This run uses the IHP SG13G2 PDK with a modified .lib file. The gates' delay, capacitance and power values were changed, so the results differ from those of the original IHP SG13G2. The other PDK files (.lef, .gds, wire RC) are unchanged.

===== src/rtl/ifm_pingpong_arbiter_pkg.sv =====
// Shared encodings and size helpers for the two-bank IFM ping-pong scheduler.
package ifm_pingpong_arbiter_pkg;

  typedef enum logic [1:0] {
    BANK_EMPTY = 2'b00,
    BANK_FILL  = 2'b01,
    BANK_FULL  = 2'b10,
    BANK_READ  = 2'b11
  } bank_state_t;

  typedef enum logic {
    C_IDLE = 1'b0,
    C_BUSY = 1'b1
  } cons_state_t;

  function automatic int calcWords(input int ifmSize, input int ifmDepth);
    return ifmSize * ifmSize * ifmDepth;
  endfunction

  // A single-word bank still needs a one-bit address port.
  function automatic int calcAddrBits(input int words);
    return (words <= 1) ? 1 : $clog2(words);
  endfunction

  // FULL and READ both hold data the consumer has not released yet.
  function automatic logic bankHeld(input bank_state_t s);
    return (s == BANK_FULL) || (s == BANK_READ);
  endfunction

endpackage


===== src/rtl/ifm_pingpong_arbiter_wrap_counter.sv =====
// Modulo-N counter with enable, synchronous clear and a terminal-count tick.
module ifm_wrap_counter #(
  parameter int N = 16,
  parameter int W = (N <= 1) ? 1 : $clog2(N)
) (
  input  logic         clk,
  input  logic         reset,
  input  logic         i_clear,
  input  logic         i_enable,
  output logic [W-1:0] o_count,
  output logic         o_tick
);

  localparam logic [W-1:0] LAST = W'(N - 1);

  logic [W-1:0] r_count;

  assign o_count = r_count;
  assign o_tick  = i_enable && (r_count == LAST);

  // Wrap explicitly at N-1 so non-power-of-two moduli never reach N.
  always_ff @(posedge clk) begin
    if (reset || i_clear) begin
      r_count <= '0;
    end else if (i_enable) begin
      r_count <= (r_count == LAST) ? '0 : r_count + 1'b1;
    end
  end

endmodule


===== src/rtl/ifm_pingpong_arbiter.sv =====
// Ping-pong IFM bank scheduler: write addressing, bank occupancy and consumer handshake.
module ifm_pingpong_arbiter
  import ifm_pingpong_arbiter_pkg::*;
#(
  parameter int IFM_SIZE     = 28,
  parameter int IFM_DEPTH    = 6,
  parameter int WORDS        = calcWords(IFM_SIZE, IFM_DEPTH),
  parameter int ADDRESS_SIZE = calcAddrBits(WORDS)
) (
  input  logic                    clk,
  input  logic                    reset,
  input  logic                    wr_en_in,
  input  logic                    end_from_next,
  output logic                    wr_ready,
  output logic                    wr_enable,
  output logic                    wr_bank_sel,
  output logic [ADDRESS_SIZE-1:0] wr_address,
  output logic                    rd_bank_sel,
  output logic                    start_to_next,
  output logic [1:0]              occupancy,
  output logic                    err_overflow
);

  bank_state_t r_bankState [2];
  logic        r_wbank;
  logic        r_rbank;
  cons_state_t r_consState;
  logic        r_errOverflow;

  logic                    w_wrReady;
  logic                    w_wrEnable;
  logic                    w_lastWrite;
  logic                    w_start;
  logic [ADDRESS_SIZE-1:0] w_count;

  assign w_wrReady  = (r_bankState[r_wbank] == BANK_EMPTY) ||
                      (r_bankState[r_wbank] == BANK_FILL);
  assign w_wrEnable = wr_en_in && w_wrReady;
  assign w_start    = (r_consState == C_IDLE) && (r_bankState[r_rbank] == BANK_FULL);

  assign wr_ready      = w_wrReady;
  assign wr_enable     = w_wrEnable;
  assign wr_bank_sel   = r_wbank;
  assign wr_address    = w_count;
  assign rd_bank_sel   = r_rbank;
  assign start_to_next = w_start;
  assign occupancy     = 2'(bankHeld(r_bankState[0])) + 2'(bankHeld(r_bankState[1]));
  assign err_overflow  = r_errOverflow;

  ifm_wrap_counter #(
    .N (WORDS),
    .W (ADDRESS_SIZE)
  ) u_addrCounter (
    .clk      (clk),
    .reset    (reset),
    .i_clear  (1'b0),
    .i_enable (w_wrEnable),
    .o_count  (w_count),
    .o_tick   (w_lastWrite)
  );

  // Writer only touches EMPTY/FILL banks, consumer only FULL/READ, so both
  // sides may update the bank array in the same cycle without conflict.
  always_ff @(posedge clk) begin
    if (reset) begin
      r_bankState[0] <= BANK_EMPTY;
      r_bankState[1] <= BANK_EMPTY;
      r_wbank        <= 1'b0;
      r_rbank        <= 1'b0;
      r_consState    <= C_IDLE;
      r_errOverflow  <= 1'b0;
    end else begin
      if (w_wrEnable) begin
        if (w_lastWrite) begin
          r_bankState[r_wbank] <= BANK_FULL;
          r_wbank              <= ~r_wbank;
        end else if (r_bankState[r_wbank] == BANK_EMPTY) begin
          r_bankState[r_wbank] <= BANK_FILL;
        end
      end

      case (r_consState)
        C_IDLE: begin
          if (w_start) begin
            r_bankState[r_rbank] <= BANK_READ;
            r_consState          <= C_BUSY;
          end
        end
        C_BUSY: begin
          if (end_from_next) begin
            r_bankState[r_rbank] <= BANK_EMPTY;
            r_rbank              <= ~r_rbank;
            r_consState          <= C_IDLE;
          end
        end
      endcase

      if (wr_en_in && !w_wrReady) begin
        r_errOverflow <= 1'b1;
      end
    end
  end

endmodule

===== config.mk =====
export PLATFORM = ihp-sg13g2
export DESIGN_NAME = ifm_pingpong_arbiter
export DESIGN_NICKNAME = d
export VERILOG_FILES = /design/src/rtl/ifm_pingpong_arbiter_pkg.sv /design/src/rtl/ifm_pingpong_arbiter_wrap_counter.sv /design/src/rtl/ifm_pingpong_arbiter.sv
export SDC_FILE = /design/constraint.sdc
export NUM_CORES = 1
export LEC_CHECK = 0
export ABC_AREA = 1
export BUFFER_PORTS_ARGS = -buffer_cell sg13g2_buf_1
export CORE_MARGIN = 22
export CORE_UTILIZATION = 47
export CTS_BUF_LIST = sg13g2_buf_4 sg13g2_buf_8 sg13g2_buf_16
export DETAILED_ROUTE_END_ITERATION = 6
export LIB_FILES = /design/modified/sg13g2_stdcell_typ_1p20V_25C.lib
export PLACE_DENSITY = 0.78
export SLEW_MARGIN = 20
export SYNTH_ARGS = -nofsm -noshare
export SYNTH_HDL_FRONTEND = slang
export SYNTH_SLANG_ARGS = --single-unit
export TNS_END_PERCENT = 5

===== constraint.sdc =====
create_clock -name clk -period 0.8 [get_ports clk]
set_input_delay 0.16 -clock clk [delete_from_list [all_inputs] [get_ports clk]]
set_output_delay 0.16 -clock clk [all_outputs]
set_load 0.02 [all_outputs]

===== ihp-sg13g2_excerpts/config.mk =====
# Excerpt of ihp-sg13g2/config.mk
# A value set with ?= is a default, which the design's own settings replace.
export DONT_USE_CELLS += \
sg13g2_lgcp_1 \
sg13g2_sighold \
sg13g2_slgcp_1 \
sg13g2_dfrbp_2
export MIN_ROUTING_LAYER    ?= Metal2
export MAX_ROUTING_LAYER    ?= Metal5

===== ihp-sg13g2_excerpts/tech.lef =====
# Excerpt of ihp-sg13g2/lef/sg13g2_tech.lef
LAYER Metal2
  TYPE ROUTING ;
  DIRECTION VERTICAL ;
  PITCH 0.48 ;
  WIDTH 0.20 ;
END Metal2
LAYER Metal3
  TYPE ROUTING ;
  DIRECTION HORIZONTAL ;
  PITCH 0.42 ;
  WIDTH 0.20 ;
END Metal3
LAYER Metal4
  TYPE ROUTING ;
  DIRECTION VERTICAL ;
  PITCH 0.48 ;
  WIDTH 0.20 ;
END Metal4
LAYER Metal5
  TYPE ROUTING ;
  DIRECTION HORIZONTAL ;
  PITCH 0.42 ;
  WIDTH 0.20 ;
END Metal5
# Excerpt of ihp-sg13g2/lef/sg13g2_stdcell.lef
SITE CoreSite
  CLASS CORE ;
  SIZE 0.48 BY 3.78 ;
END CoreSite

===== ihp-sg13g2_excerpts/setRC.tcl =====
# Excerpt of ihp-sg13g2/setRC.tcl
# kohm/um and pF/um, for estimates until the routed wires are extracted.
set_layer_rc -layer Metal2 -resistance 2.53519E-03 -capacitance 1.69121E-04
set_layer_rc -layer Metal3 -resistance 1.54329E-03 -capacitance 1.82832E-04
set_layer_rc -layer Metal4 -resistance 6.31424E-04 -capacitance 1.66454E-04
set_layer_rc -layer Metal5 -resistance 6.84051E-04 -capacitance 8.57431E-05
set_wire_rc -signal -resistance 2.07259E-03 -capacitance 1.73072E-04
set_wire_rc -clock -resistance 2.48603E-03 -capacitance 1.44812E-04

===== ihp-sg13g2_excerpts/modified/cells.lib =====
/* Modified .lib (not the original IHP SG13G2 values) */
/* Excerpt of the modified library that the flow read. Cells: for some kinds of gate, the type with
   the most total area after synthesis (run 1). Some cells of the worst setup path after synthesis
   (run 1) are included. Some of that path's arcs have their delay table, with only the index points
   near the path's slews and loads. The other tables are samples, cut to their first index points.
   Other cells, attributes and tables are omitted. */
/* /design/modified/sg13g2_stdcell_typ_1p20V_25C.lib (modified) */
library (sg13g2_stdcell_typ_1p20V_25C) {
  delay_model : table_lookup;
  capacitive_load_unit (1,pf);
  leakage_power_unit : "1pW";
  time_unit : "1ns";
  voltage_unit : "1V";
  input_threshold_pct_fall : 50;
  input_threshold_pct_rise : 50;
  nom_voltage : 1.2;
  output_threshold_pct_fall : 50;
  output_threshold_pct_rise : 50;
  slew_lower_threshold_pct_fall : 20;
  slew_lower_threshold_pct_rise : 20;
  slew_upper_threshold_pct_fall : 80;
  slew_upper_threshold_pct_rise : 80;
  power_lut_template (POWER_7x7ds1) {
    variable_1 : input_transition_time;
    variable_2 : total_output_net_capacitance;
  }
  lu_table_template (TIMING_DELAY_7x7ds1) {
    variable_1 : input_net_transition;
    variable_2 : total_output_net_capacitance;
  }
  power_lut_template (passive_POWER_7x1ds1) {
    variable_1 : input_transition_time;
  }
  cell (sg13g2_a21oi_1) {
    area : 9.072;
    cell_leakage_power : 131.649;
    pin (Y) {
      direction : "output";
      function : "!((A1*A2)+B1)";
      max_capacitance : 0.3;
      timing () {
        related_pin : "A2";
        timing_sense : negative_unate;
        timing_type : combinational;
        cell_fall (TIMING_DELAY_7x7ds1) {
          index_1 ("0.0186, 0.0966");
          index_2 ("0.001, 0.0234, 0.039");
          values ( \
            "0.0306085, 0.0967701, 0.141577", \
            "0.0507676, 0.122908, 0.168087" \
          );
        }
      }
    }
    pin (A1) {
      direction : "input";
      capacitance : 0.00301392;
    }
    pin (A2) {
      direction : "input";
      capacitance : 0.00304949;
    }
    pin (B1) {
      direction : "input";
      capacitance : 0.00287829;
    }
  }
  cell (sg13g2_and3_1) {
    area : 12.7008;
    cell_leakage_power : 214.127;
    pin (X) {
      direction : "output";
      function : "(A*B*C)";
      max_capacitance : 0.3;
      timing () {
        related_pin : "A";
        timing_sense : positive_unate;
        timing_type : combinational;
        cell_rise (TIMING_DELAY_7x7ds1) {
          index_1 ("0.0186, 0.0966");
          index_2 ("0.001, 0.0234");
          values ( \
            "0.0701223, 0.129096", \
            "0.094926, 0.154298" \
          );
        }
      }
    }
    pin (A) {
      direction : "input";
      capacitance : 0.00261179;
    }
    pin (B) {
      direction : "input";
      capacitance : 0.00258984;
    }
    pin (C) {
      direction : "input";
      capacitance : 0.00259815;
    }
  }
  cell (sg13g2_buf_4) {
    area : 14.5152;
    cell_leakage_power : 347.475;
    pin (X) {
      direction : "output";
      function : "A";
      max_capacitance : 1.2;
      timing () {
        related_pin : "A";
        timing_sense : positive_unate;
        timing_type : combinational;
        cell_rise (TIMING_DELAY_7x7ds1) {
          index_1 ("0.0186, 0.0966, 0.174");
          index_2 ("0.001, 0.0936, 0.156");
          values ( \
            "0.0623592, 0.128895, 0.167635", \
            "0.0990546, 0.166632, 0.205169", \
            "0.125021, 0.194774, 0.233163" \
          );
        }
      }
    }
    pin (A) {
      direction : "input";
      capacitance : 0.00359109;
    }
  }
  cell (sg13g2_dfrbpq_1) {
    area : 48.9888;
    cell_leakage_power : 775.984;
    pin (Q) {
      direction : "output";
      function : "IQ";
      max_capacitance : 0.3;
      timing () {
        related_pin : "CLK";
        timing_sense : non_unate;
        timing_type : rising_edge;
        cell_rise (TIMING_DELAY_7x7ds1) {
          index_1 ("0.0186, 0.0966, 0.174");
          index_2 ("0.001, 0.0234, 0.039");
          values ( \
            "0.115671, 0.163951, 0.196005", \
            "0.143473, 0.192179, 0.224319", \
            "0.162468, 0.211085, 0.243217" \
          );
        }
      }
    }
    pin (CLK) {
      direction : "input";
      capacitance : 0.00301895;
      internal_power () {
        rise_power (passive_POWER_7x1ds1) {
          index_1 ("0.0186, 0.0966");
          values ( \
            "0.0195528, 0.0188691" \
          );
        }
      }
    }
    pin (D) {
      direction : "input";
      capacitance : 0.00154739;
    }
    pin (RESET_B) {
      direction : "input";
      capacitance : 0.00554446;
    }
    ff (IQ,IQN) {
      clear : "RESET_B'";
      clocked_on : "CLK";
      next_state : "D";
    }
  }
  cell (sg13g2_inv_1) {
    area : 5.4432;
    cell_leakage_power : 85.6844;
    pin (Y) {
      direction : "output";
      function : "!(A)";
      max_capacitance : 0.3;
      timing () {
        related_pin : "A";
        timing_sense : negative_unate;
        timing_type : combinational;
        cell_fall (TIMING_DELAY_7x7ds1) {
          index_1 ("0.0186, 0.0966");
          index_2 ("0.001, 0.0234");
          values ( \
            "0.012328, 0.0447319", \
            "0.0246042, 0.073067" \
          );
        }
      }
      internal_power () {
        related_pin : "A";
        rise_power (POWER_7x7ds1) {
          index_1 ("0.0186, 0.0966");
          index_2 ("0.001, 0.0234, 0.039");
          values ( \
            "0.0020498, 0.00263592, 0.00262786", \
            "0.00204919, 0.00230965, 0.00241314" \
          );
        }
      }
    }
    pin (A) {
      direction : "input";
      capacitance : 0.0030395;
    }
  }
  cell (sg13g2_nand2_1) {
    area : 7.2576;
    cell_leakage_power : 94.2449;
    pin (Y) {
      direction : "output";
      function : "!(A*B)";
      max_capacitance : 0.3;
      timing () {
        related_pin : "A";
        timing_sense : negative_unate;
        timing_type : combinational;
        cell_rise (TIMING_DELAY_7x7ds1) {
          index_1 ("0.0186, 0.0966");
          index_2 ("0.001, 0.0234, 0.039");
          values ( \
            "0.0159026, 0.0608022, 0.0910672", \
            "0.0305939, 0.0906591, 0.122004" \
          );
        }
      }
    }
    pin (A) {
      direction : "input";
      capacitance : 0.0026262;
    }
    pin (B) {
      direction : "input";
      capacitance : 0.00271009;
    }
  }
  cell (sg13g2_nor2_1) {
    area : 7.2576;
    cell_leakage_power : 67.168;
    pin (Y) {
      direction : "output";
      function : "!(A+B)";
      max_capacitance : 0.3;
      internal_power () {
        related_pin : "B";
        rise_power (POWER_7x7ds1) {
          index_1 ("0.0186, 0.0966, 0.174");
          index_2 ("0.001, 0.0234");
          values ( \
            "0.00294143, 0.0034916", \
            "0.00283158, 0.00315806", \
            "0.0030345, 0.00312893" \
          );
        }
      }
    }
    pin (A) {
      direction : "input";
      capacitance : 0.00294946;
    }
    pin (B) {
      direction : "input";
      capacitance : 0.00283149;
    }
  }
  cell (sg13g2_nor3_1) {
    area : 9.072;
    pin (Y) {
      direction : "output";
      function : "!(A+B+C)";
      max_capacitance : 0.3;
      timing () {
        related_pin : "C";
        timing_sense : negative_unate;
        timing_type : combinational;
        cell_rise (TIMING_DELAY_7x7ds1) {
          index_1 ("0.0186, 0.0966, 0.174");
          index_2 ("0.001, 0.0234");
          values ( \
            "0.0280347, 0.130511", \
            "0.0407633, 0.145513", \
            "0.0491628, 0.16098" \
          );
        }
      }
    }
    pin (A) {
      direction : "input";
      capacitance : 0.00292065;
    }
    pin (B) {
      direction : "input";
      capacitance : 0.00293159;
    }
    pin (C) {
      direction : "input";
      capacitance : 0.0028118;
    }
  }
  cell (sg13g2_o21ai_1) {
    area : 9.072;
    cell_leakage_power : 103.845;
    pin (Y) {
      direction : "output";
      function : "!((A1+A2)*B1)";
      max_capacitance : 0.3;
      timing () {
        related_pin : "A1";
        timing_sense : negative_unate;
        timing_type : combinational;
        cell_rise (TIMING_DELAY_7x7ds1) {
          index_1 ("0.0186, 0.0966, 0.174");
          index_2 ("0.001, 0.0234, 0.039");
          values ( \
            "0.0487943, 0.163248, 0.241618", \
            "0.0696043, 0.186903, 0.265481", \
            "0.0831353, 0.207148, 0.286013" \
          );
        }
      }
    }
    pin (A1) {
      direction : "input";
      capacitance : 0.00279839;
    }
    pin (A2) {
      direction : "input";
      capacitance : 0.0027727;
    }
    pin (B1) {
      direction : "input";
      capacitance : 0.00266399;
    }
  }
  cell (sg13g2_tiehi) {
    area : 7.2576;
    cell_leakage_power : 49.9368;
    pin (L_HI) {
      direction : "output";
      function : "1";
    }
  }
  cell (sg13g2_xnor2_1) {
    area : 14.5152;
    cell_leakage_power : 161.657;
    pin (Y) {
      direction : "output";
      function : "!(A^B)";
      max_capacitance : 0.3;
      timing () {
        related_pin : "A";
        timing_sense : non_unate;
        timing_type : combinational;
        cell_rise (TIMING_DELAY_7x7ds1) {
          index_1 ("0.0186, 0.0966, 0.174");
          index_2 ("0.001, 0.0234, 0.039");
          values ( \
            "0.0397092, 0.136083, 0.201733", \
            "0.0598146, 0.159566, 0.225482", \
            "0.0723045, 0.179848, 0.246333" \
          );
        }
      }
    }
    pin (A) {
      direction : "input";
      capacitance : 0.0059591;
    }
    pin (B) {
      direction : "input";
      capacitance : 0.00539361;
    }
  }
}

The following results are with the modified .lib, not the original.
Use of the excerpt's cells after synthesis (run 1)
{"cell_type": "dfrbpq_1", "count": 23, "total_area_um2": 1126.7}
{"cell_type": "nor2_1", "count": 40, "total_area_um2": 290.3}
{"cell_type": "nor3_1", "count": 23, "total_area_um2": 208.7}
{"cell_type": "inv_1", "count": 25, "total_area_um2": 136.1}
{"cell_type": "nand2_1", "count": 12, "total_area_um2": 87.1}
{"cell_type": "a21oi_1", "count": 4, "total_area_um2": 36.3}
{"cell_type": "and3_1", "count": 2, "total_area_um2": 25.4}
{"cell_type": "o21ai_1", "count": 2, "total_area_um2": 18.1}
{"cell_type": "buf_4", "count": 1, "total_area_um2": 14.5}
{"cell_type": "xnor2_1", "count": 1, "total_area_um2": 14.5}
{"cell_type": "tiehi", "count": 1, "total_area_um2": 7.3}
{"cell_type": "types not in the excerpt (9)", "count": 29, "total_area_um2": 308.4}
{"cell_type": "total", "count": 163, "total_area_um2": 2273.4}

Worst setup path after synthesis (run 1), arc by arc
No wires, ideal clock.
{"block": "synth_launch", "path_type": "flip-flop to flip-flop", "launch_clock_arrival_ns": 0.0000}
{"cell_type": "dfrbpq_1", "pins": "CLK -> Q", "edge_in_out": "rise -> rise", "input_transition_ns": 0.0000, "fanout": 4, "output_load_pF": 0.0117, "cell_delay_ns": 0.1321, "out_arrival_ns": 0.1321}
{"cell_type": "inv_1", "pins": "A -> Y", "edge_in_out": "rise -> fall", "input_transition_ns": 0.0432, "fanout": 2, "output_load_pF": 0.0055, "cell_delay_ns": 0.0238, "out_arrival_ns": 0.1559}
{"cell_type": "nor2_1", "pins": "B -> Y", "edge_in_out": "fall -> rise", "input_transition_ns": 0.0174, "fanout": 1, "output_load_pF": 0.0031, "cell_delay_ns": 0.0242, "out_arrival_ns": 0.1801}
{"cell_type": "a21oi_1", "pins": "A2 -> Y", "edge_in_out": "rise -> fall", "input_transition_ns": 0.0228, "fanout": 2, "output_load_pF": 0.0049, "cell_delay_ns": 0.0434, "out_arrival_ns": 0.2235}
{"cell_type": "nor2_1", "pins": "B -> Y", "edge_in_out": "fall -> rise", "input_transition_ns": 0.0352, "fanout": 2, "output_load_pF": 0.0229, "cell_delay_ns": 0.0879, "out_arrival_ns": 0.3114}
{"cell_type": "nor2_1", "pins": "B -> Y", "edge_in_out": "rise -> fall", "input_transition_ns": 0.1038, "fanout": 4, "output_load_pF": 0.0107, "cell_delay_ns": 0.0400, "out_arrival_ns": 0.3514}
{"cell_type": "nor3_1", "pins": "C -> Y", "edge_in_out": "fall -> rise", "input_transition_ns": 0.0282, "fanout": 3, "output_load_pF": 0.0080, "cell_delay_ns": 0.0617, "out_arrival_ns": 0.4131}
{"cell_type": "nor2b_1", "pins": "B_N -> Y", "edge_in_out": "rise -> rise", "input_transition_ns": 0.0712, "fanout": 2, "output_load_pF": 0.0058, "cell_delay_ns": 0.0627, "out_arrival_ns": 0.4758}
{"cell_type": "nor2_1", "pins": "A -> Y", "edge_in_out": "rise -> fall", "input_transition_ns": 0.0347, "fanout": 1, "output_load_pF": 0.0022, "cell_delay_ns": 0.0171, "out_arrival_ns": 0.4928}
{"cell_type": "nor2b_1", "pins": "B_N -> Y", "edge_in_out": "fall -> fall", "input_transition_ns": 0.0108, "fanout": 1, "output_load_pF": 0.0030, "cell_delay_ns": 0.0308, "out_arrival_ns": 0.5236}
{"cell_type": "inv_1", "pins": "A -> Y", "edge_in_out": "fall -> rise", "input_transition_ns": 0.0120, "fanout": 1, "output_load_pF": 0.0015, "cell_delay_ns": 0.0127, "out_arrival_ns": 0.5363}
{"block": "synth_path_end", "t_arrival_ns": 0.5363, "required_ns": 0.7173, "slack_ns": 0.1810}

The following results are with the modified .lib, not the original.
==> results of run 1 <==
[how the worst max path moves through the flow]
stage | from | to | slack, ns | depth (start not counted)
after global routing | r_bankState[1][1]$_DFFE_PP_ | start_to_next | 0.005 | 5
after floorplan | r_bankState[1][1]$_DFFE_PP_ | r_bankState[0][0]$_DFFE_PP_ | 0.18 | 10
after global placement | wr_en_in | r_bankState[1][1]$_DFFE_PP_ | 0.15 | 10
after detailed placement | wr_en_in | u_addrCounter.o_count[12]$_SDFFE_PP0P_ | 0.13 | 9
after CTS | register | wr_enable | 0.02 | 5
final | register | wr_enable | 0.06 | 5
[metrics by stage]
stage / instance area, um^2 / power (W) / utilization [%] / worst slack, ns / instances
after floorplan: 2433 / 0.003385 / - / 0.1810 / 185
after global placement: 2602 / 0.003509 / 55.32 / 0.1490 / 209
after detailed placement: 2602 / 0.003516 / 55.32 / 0.1293 / 209
after CTS: 2680 / 0.004165 / 56.98 / 0.01848 / 215
after global routing: 2702 / 0.004304 / 57.45 / 0.004791 / 215
final: 2702 / 0.004190 / 57.45 / 0.06487 / 215
[flip-flops by register name (all words and copies together) (netlist names), named ones only]
name / count
err_overflow: 1
r_consState: 1
rd_bank_sel: 1
r_bankState: 4
wr_bank_sel: 1
u_addrCounter.o_count: 13
[cells in the mapped netlist, drive strengths merged]
library cell  count  area share, %
nor2             43             14
inv              26            6.5
nor3             26             11
dfrbpq           23             50
nand2            14            4.8
nor2b            12            4.8
nand3             5            2.0
a21oi             4            1.6
and3              2            1.1
buf               2           0.96
nor4              2            1.4
o21ai             2           0.80
tiehi             1           0.32
xnor2             1           0.64
[cell families after synthesis]
| logic type | after synthesis |
|---|---|
| other cells | 1 |
| compound gates | 6 |
| simple gates | 104 |
| xor+xnor | 1 |
| buf+inv | 28 |
| flops | 23 |
[report_power, final]
part / switching, W / internal [W]
logic: 0.000248 / 0.000236
registers: 0.0000470 / 0.00298
clock network: 0.000271 / 0.000405
total: 0.000566 / 0.00362
[area by class of cell]
type                       count  area (um^2)  share of cell area (%)
timing repair buffer          26        208.7                   7.723
inverter                      26        147.0                   5.440
sequential                    23         1127                   41.71
clock inverter                 1        5.443                  0.2015
tie                           23        166.9                   6.179
multi-input combinational    111        974.3                   36.06
clock buffer                   5        72.58                   2.686
[critical path, delay by kind of cell, from the launching register on]
| kind | cells | cell delay (ns) |
|---|---|---|
| buf+inv | 2 | 0.13 |
| simple gates | 3 | 0.13 |
| flops | 1 | 0.15 |
[routing by layer]
layer	wire length [um]	vias up	GRT usage (%)
Metal5	0	-	0
Metal4	99	0	0
Metal3	1590	20	6.613
Metal2	2153	420	12.63
Metal1	-	612	-
[timing repair]
item                                    CTS  global route
resized for setup                         0             4
endpoints found under the setup margin    0             2
hold buffers                              0             0
==> out/qor.yml, run 1 <==
die:
  die_y_um: 113.6
  fp.coreArea_mm2: 0.004703
  pin_count: 25
  die_area_mm2: 0.01289
  nWellTaps: 0
  rows: 18
  fp.dieW_um: 113.6
  floorplan.initialDensity_pct: 48.34
power_and_ir_drop:
  peakVddDrop_mv: 9.686
  p_per_area_mw_per_mm2: 1551
  leakage_nw: 120.2
placed_design:
  dp_hpwl_um: 3189
  portBuffers: 24
  gp_congestion: 0.4817
logic_synthesis:
  synthMuxAreaShare_pct: 0
  synth_compound_area_share_pct: 2.394
  synthesis.area_mm2: 0.002273
  synth_comb_area_leader: "simple AND/OR/NAND/NOR gates"
  yosys.area_share.simple_pct: 39.66
  yosysWarningCount: 1
  ys_seq_elements: 23
  ys_seq_area_share_pct: 49.56
  yosysUniqueCellTypes: 20
  synthXorXnorAreaFrac_pct: 0.6385
  synthCells: 163
  avgSynthCellArea_um2: 13.95
critical_path:
  crit_top_cell: "nor2_2"
  cp_slowest_cell: "dfrbpq_1"
  critical_path.max_fanout: 5
  crit_path_max_incr_delay_ns: 0.15
  startpoint_type: "register"
  arrival_ns: 0.58
  reg2reg_from: "u_addrCounter.o_count[1]$_SDFFE_PP0P_"
  worstSetupPathType: "register to primary output"
  critPathCaptureType: "primary output"
  reg2reg_depth: 8
  r2r_slack_ns: 0.13
  cp_cell_sequence: "inv_1, nor2_1, nor2_2, nor2_2, buf_2"
  cp.required_ns: 0.64
  r2r_end: "u_addrCounter.o_count[12]$_SDFFE_PP0P_"
clock_network:
  worstSkewPairLatency_ns: 0.17
  cts_tree: "built"
  clock-sinks: 23
  htreeDepth: 2
  cts_buffer_depth: 2
  ctsRootBufferMaster: "buf_4"
  cts.reportedPaths.clkPinSlew_ns: 0.04
  numCtsBuffers: 5
  cts_setup_buffers: 0
cells_and_area:
  nets: 220
  drive_gt1_share_pct: 8.837
  area_growth_pct: 18.83
  final_common_cell: "nor2_1"
  nFillCells: 291
  layout_common_cells: "nor2_1 (39), inv_1 (26)"
  antennaDiodeCount: 0
routing:
  num_vias: 1052
  routed_via_density: 4.893
  detail_route.drc_violations: 0
  drt_iter0_drc: 54
  wl_um: 3842
  ant_nets: 0
  firstDrtPassIters: 4
  wl_per_cell_um: 17.87
job:
  cap_violations: 0
timing:
  max_freq_mhz: 1360
  relSlewSlack_pct: 94.61
  clock_skew_ns: 0.003280
  rsz0062_at_grt: "no"
  post-route-min-period_ns: 0.7351
  slew_viol_final: 0
  finalHoldViolCount: 0
  drv_fanout: 0
  fin_setup_tns_ns: 0
  tightest_slew_ns: 0.1352
  hold_slack_ns: 0.1182
  setup_viol: 0
  min_period_over_period_pct: 91.89
hold_path:
  hp-class: "primary input to register"
  holdPathEnd: "u_addrCounter.o_count[1]$_SDFFE_PP0P_"
  min_from: "reset"
  whs_path_depth: 2
grt:
  grt_pass1_wl_um: 6285
  grt_max_degree: 9
  antenna_found_initial: 0
  grt_usage_pct: 4.608
  overflow: 0
  grt_pass1_vias: 1088
run_status:
  outcome: "complete, no violations"
No activity file was read; power rests on OpenSTA's default activity.
==> run 2, diff against run 1 <==
RECOVER_POWER = 50   (was not set)
The following results are with the modified .lib, not the original.
==> out/qor.yml, run 2 (synthesis results as in run 1) <==
run_status:
  outcome: "complete, no violations"
critical_path:
  startpoint_type: "register"
  arrival_ns: 0.57
  crit_path_max_incr_delay_ns: 0.16
  critical_path.max_fanout: 4
  cp.required_ns: 0.64
  r2r_slack_ns: 0.13
  cp_cell_sequence: "inv_1, nor2_1, a21oi_1, nor2_1, buf_8"
  r2r_end: "r_bankState[1][1]$_DFFE_PP_"
  crit_top_cell: "nor2_1"
  reg2reg_depth: 11
  critPathCaptureType: "primary output"
  startpoint: "r_bankState[1][1]$_DFFE_PP_"
  worstSetupPathType: "register to primary output"
  cp_slowest_cell: "dfrbpq_1"
power_and_ir_drop:
  peakVddDrop_mv: 9.686
  leakage_nw: 120.2
  p_per_area_mw_per_mm2: 1551
clock_network:
  worstSkewPairLatency_ns: 0.17
  htreeDepth: 2
  cts_buffer_depth: 2
  ctsRootBufferMaster: "buf_4"
  cts.reportedPaths.clkPinSlew_ns: 0.04
  clock-sinks: 23
  cts_tree: "built"
  cts_setup_buffers: 0
  numCtsBuffers: 5
routing:
  ant_nets: 0
  wl_per_cell_um: 17.81
  wl_metal3_um: 1587
  firstDrtPassIters: 4
  num_vias: 1061
  wl_um: 3830
  drt_iter0_drc: 57
  wl_metal2_um: 2129
  routed_via_density: 4.935
  wl_metal4_um: 100
  detail_route.drc_violations: 0
cells_and_area:
  largest_register_ffs: 13
  final_common_cell: "nor2_1"
  drive_gt1_share_pct: 8.372
  finish.utilization_pct: 57.33
  nets: 220
  antennaDiodeCount: 0
  layout_common_cells: "nor2_1 (39), inv_1 (27)"
  area_growth_pct: 18.60
hold_path:
  min_from: "reset"
  hp-class: "primary input to register"
  holdPathEnd: "u_addrCounter.o_count[1]$_SDFFE_PP0P_"
  whs_path_depth: 2
die:
  floorplan.initialDensity_pct: 48.34
  fp.coreArea_mm2: 0.004703
  die_y_um: 113.6
  rows: 18
  fp.dieW_um: 113.6
  pin_count: 25
  die_area_mm2: 0.01289
  nWellTaps: 0
timing:
  max_freq_mhz: 1363
  min_period_over_period_pct: 91.69
  clock_skew_ns: 0.002611
  post-route-min-period_ns: 0.7335
  rsz0062_at_grt: "no"
  drv_fanout: 0
  setup_viol: 0
  slew_viol_final: 0
  relSlewSlack_pct: 94.63
  fin_setup_tns_ns: 0
  finalHoldViolCount: 0
  tightest_slew_ns: 0.1345
grt:
  overflow: 0
  grt_pass1_wl_um: 6285
  grt_max_degree: 9
  grt_usage_pct: 4.608
  antenna_found_initial: 0
  grt_pass1_vias: 1088
job:
  cap_violations: 0
placed_design:
  dp_hpwl_um: 3189
  gp_congestion: 0.4817
  portBuffers: 24
-- run 2: repair_timing --
item                       in CTS  in global routing
gates resized for setup         0                  4
setup endpoints to repair       0                  2
hold buffers                    0                  0
-- run 2: routing by layer --
metal   share of wire, %  track usage (%)  up-vias
Metal5              0.31                0        -
Metal4               2.6                0        2
Metal3                41            6.613       24
Metal2                56            12.63      422
Metal1                 -                -      613
-- run 2: layout make-up --
cell class | count | area [um^2]
multi-input cells | 111 | 974.3
clock inverters | 1 | 5.443
flip-flops and latches | 23 | 1127
inverters | 26 | 141.5
clock buffers | 5 | 72.58
tie cells | 23 | 166.9
repair buffers | 26 | 208.7
fillers | 291 | 2007
-- run 2: worst max-delay path, delay by kind of cell, from the launching register on --
family / cells / cell delay (ns)
AO/OA/AOI/OAI: 1 / 0.05
AND/OR/NAND/NOR: 2 / 0.09
buffers and inverters: 2 / 0.11
flip-flops: 1 / 0.16
-- run 2: worst max-delay path by stage --
stage | to | slack (ns)
after floorplan | r_bankState[0][0]$_DFFE_PP_ | 0.18
after global placement | r_bankState[1][1]$_DFFE_PP_ | 0.15
after detailed placement | u_addrCounter.o_count[12]$_SDFFE_PP0P_ | 0.13
after CTS | wr_enable | 0.02
after global routing | start_to_next | 0.005
final | start_to_next | 0.07
-- run 2: report_power, final --
| part | internal, W | total [W] | switching [W] |
|---|---|---|---|
| registers | 0.00298 | 0.00303 | 0.0000470 |
| logic | 0.000233 | 0.000478 | 0.000245 |
| clock network | 0.000405 | 0.000674 | 0.000268 |
| total | 0.00362 | 0.00418 | 0.000560 |
-- run 2: through the flow --
stage               worst slack, ns  hold slack, ns  area (um^2)  power, W  std cells
floorplan                    0.1810          0.1848         2433  0.003385        185
global placement             0.1490          0.1927         2602  0.003509        209
detailed placement           0.1293          0.2017         2602  0.003516        209
CTS                         0.01848          0.1196         2680  0.004165        215
global route               0.004791          0.1238         2696  0.004298        215
finish                      0.06648          0.1181         2696  0.004182        215
==> run 3, diff against run 2 <==
CORE_MARGIN = 30   (was 22)
CTS_BUF_LIST = not set   (was sg13g2_buf_4 sg13g2_buf_8 sg13g2_buf_16)
The following results are with the modified .lib, not the original.
==> out/qor.yml, run 3 (synthesis results as in run 1) <==
run_status:
  outcome: "complete, no violations"
routing:
  drt_iter0_drc: 52
  wl_metal2_um: 2125
  firstDrtPassIters: 5
  num_vias: 1072
  detail_route.drc_violations: 0
  ant_nets: 0
  wl_metal4_um: 52
  routed_via_density: 4.917
  wl_per_cell_um: 18.12
  wl_metal3_um: 1771
  wl_um: 3950
clock_network:
  ctsRootBufferMaster: "buf_2"
  cts_tree: "built"
  cts_buffer_depth: 2
  numCtsBuffers: 5
  clock-sinks: 23
  htreeDepth: 2
  cts.reportedPaths.clkPinSlew_ns: 0.06
  worstSkewPairLatency_ns: 0.17
critical_path:
  cp.required_ns: 0.64
  r2r_slack_ns: 0.09
  cp_slowest_cell: "dfrbpq_1"
  r2r_end: "u_addrCounter.o_count[5]$_SDFFE_PP0P_"
  worstSetupPathType: "register to primary output"
  crit_path_max_incr_delay_ns: 0.15
  startpoint_type: "register"
  critPathCaptureType: "primary output"
  critical_path.max_fanout: 3
  arrival_ns: 0.56
  startpoint: "r_bankState[0][1]$_DFFE_PP_"
  reg2reg_depth: 11
  cp_cell_sequence: "inv_1, nor3_1, a21oi_1, nor2_1, buf_2"
die:
  die_y_um: 129.6
  fp.dieW_um: 129.6
  nWellTaps: 0
  fp.coreArea_mm2: 0.004703
  pin_count: 25
  die_area_mm2: 0.01678
  floorplan.initialDensity_pct: 48.34
  rows: 18
power_and_ir_drop:
  leakage_nw: 122.1
  p_per_area_mw_per_mm2: 1474
  peakVddDrop_mv: 11.88
cells_and_area:
  layout_common_cells: "nor2_1 (39), inv_1 (26), buf_1 (26)"
  final_common_cell: "nor2_1"
  area_growth_pct: 18.68
  nFillCells: 280
  nets: 223
  drive_gt1_share_pct: 9.174
  largest_register_ffs: 13
  final_area_mm2: 0.002698
  finish.utilization_pct: 57.37
  antennaDiodeCount: 0
hold_path:
  min_from: "reset"
  hp-class: "primary input to register"
  whs_path_depth: 2
  holdPathEnd: "err_overflow$_SDFFE_PP0P_"
timing:
  rsz0062_at_grt: "no"
  drv_fanout: 0
  layout_setup_ws_ns: 0.07661
  tightest_slew_ns: 0.1419
  clock_skew_ns: 0.001981
  max_freq_mhz: 1382
  finalHoldViolCount: 0
  post-route-min-period_ns: 0.7234
  slew_viol_final: 0
  fin_setup_tns_ns: 0
  min_period_over_period_pct: 90.42
  relSlewSlack_pct: 94.34
  setup_viol: 0
grt:
  grt_pass1_wl_um: 6451
  grt_usage_pct: 3.583
  overflow: 0
  antenna_found_initial: 0
  grt_pass1_vias: 1117
  grt_max_degree: 9
placed_design:
  gp_congestion: 0.5027
  dp_hpwl_um: 3331
  dpl_cell_area_mm2: 0.002602
  pre_cts_ws_ns: 0.1320
  portBuffers: 24
job:
  cap_violations: 0
## run 3: cell types whose count changed in the layout (fill, tap and decap cells not counted)
cell / before / now
buf_1: 23 / 26
buf_2: 2 / 7
buf_4: 5 / 0
dfrbpq_1: 23 / 22
dfrbpq_2: 0 / 1
inv_1: 27 / 26
inv_4: 0 / 1
## run 3: what timing repair did
| item | CTS | global route |
|---|---|---|
| resized for setup | 0 | 5 |
| endpoints found under the hold margin | 0 | 0 |
| hold buffers | 0 | 0 |
| setup buffers | 0 | 3 |
| endpoints found under the setup margin | 0 | 3 |
## run 3: metal layers
metal   vias up  global-route usage [%]  part of all wire (%)
Metal1      615                       -                     -
Metal2      449                   9.282                    54
Metal3        8                   5.499                    45
Metal4        0                       0                   1.3
Metal5        -                       0                     0
## run 3: area by class of cell
| type | instances | area (um^2) | share of cell area (%) |
|---|---|---|---|
| clock inverters | 1 | 5.443 | 0.2017 |
| flip-flops and latches | 23 | 1129 | 41.83 |
| multi-input cells | 111 | 974.3 | 36.11 |
| repair buffers | 29 | 230.4 | 8.541 |
| clock buffers | 5 | 45.36 | 1.681 |
| tie cells | 23 | 166.9 | 6.187 |
| inverters | 26 | 147.0 | 5.447 |
## run 3: worst max-delay path by stage
stage | to | slack [ns]
after CTS | wr_enable | 0.004
after global placement | r_bankState[1][1]$_DFFE_PP_ | 0.15
after detailed placement | u_addrCounter.o_count[12]$_SDFFE_PP0P_ | 0.13
after global routing | start_to_next | 0.01
after floorplan | r_bankState[0][0]$_DFFE_PP_ | 0.18
final | start_to_next | 0.08
## run 3: where the power goes
group / switching (W) / internal [W]
logic: 0.000252 / 0.000246
clock network: 0.000241 / 0.000223
registers: 0.0000462 / 0.00297
total: 0.000540 / 0.00344
## run 3: critical path: cells and delay by family (launching register included)
family | cells | cell delay, ns
simple gates | 2 | 0.08
flops | 1 | 0.15
compound gates | 1 | 0.03
buf+inv | 2 | 0.13
## run 3: per-stage QoR
step	total power [W]	hold WS [ns]	cells
floorplan	0.003385	0.1848	185
global route	0.004103	0.09975	218
detailed placement	0.003516	0.1879	209
global placement	0.003512	0.1907	209
finish	0.003978	0.1120	218
CTS	0.003954	0.09808	215
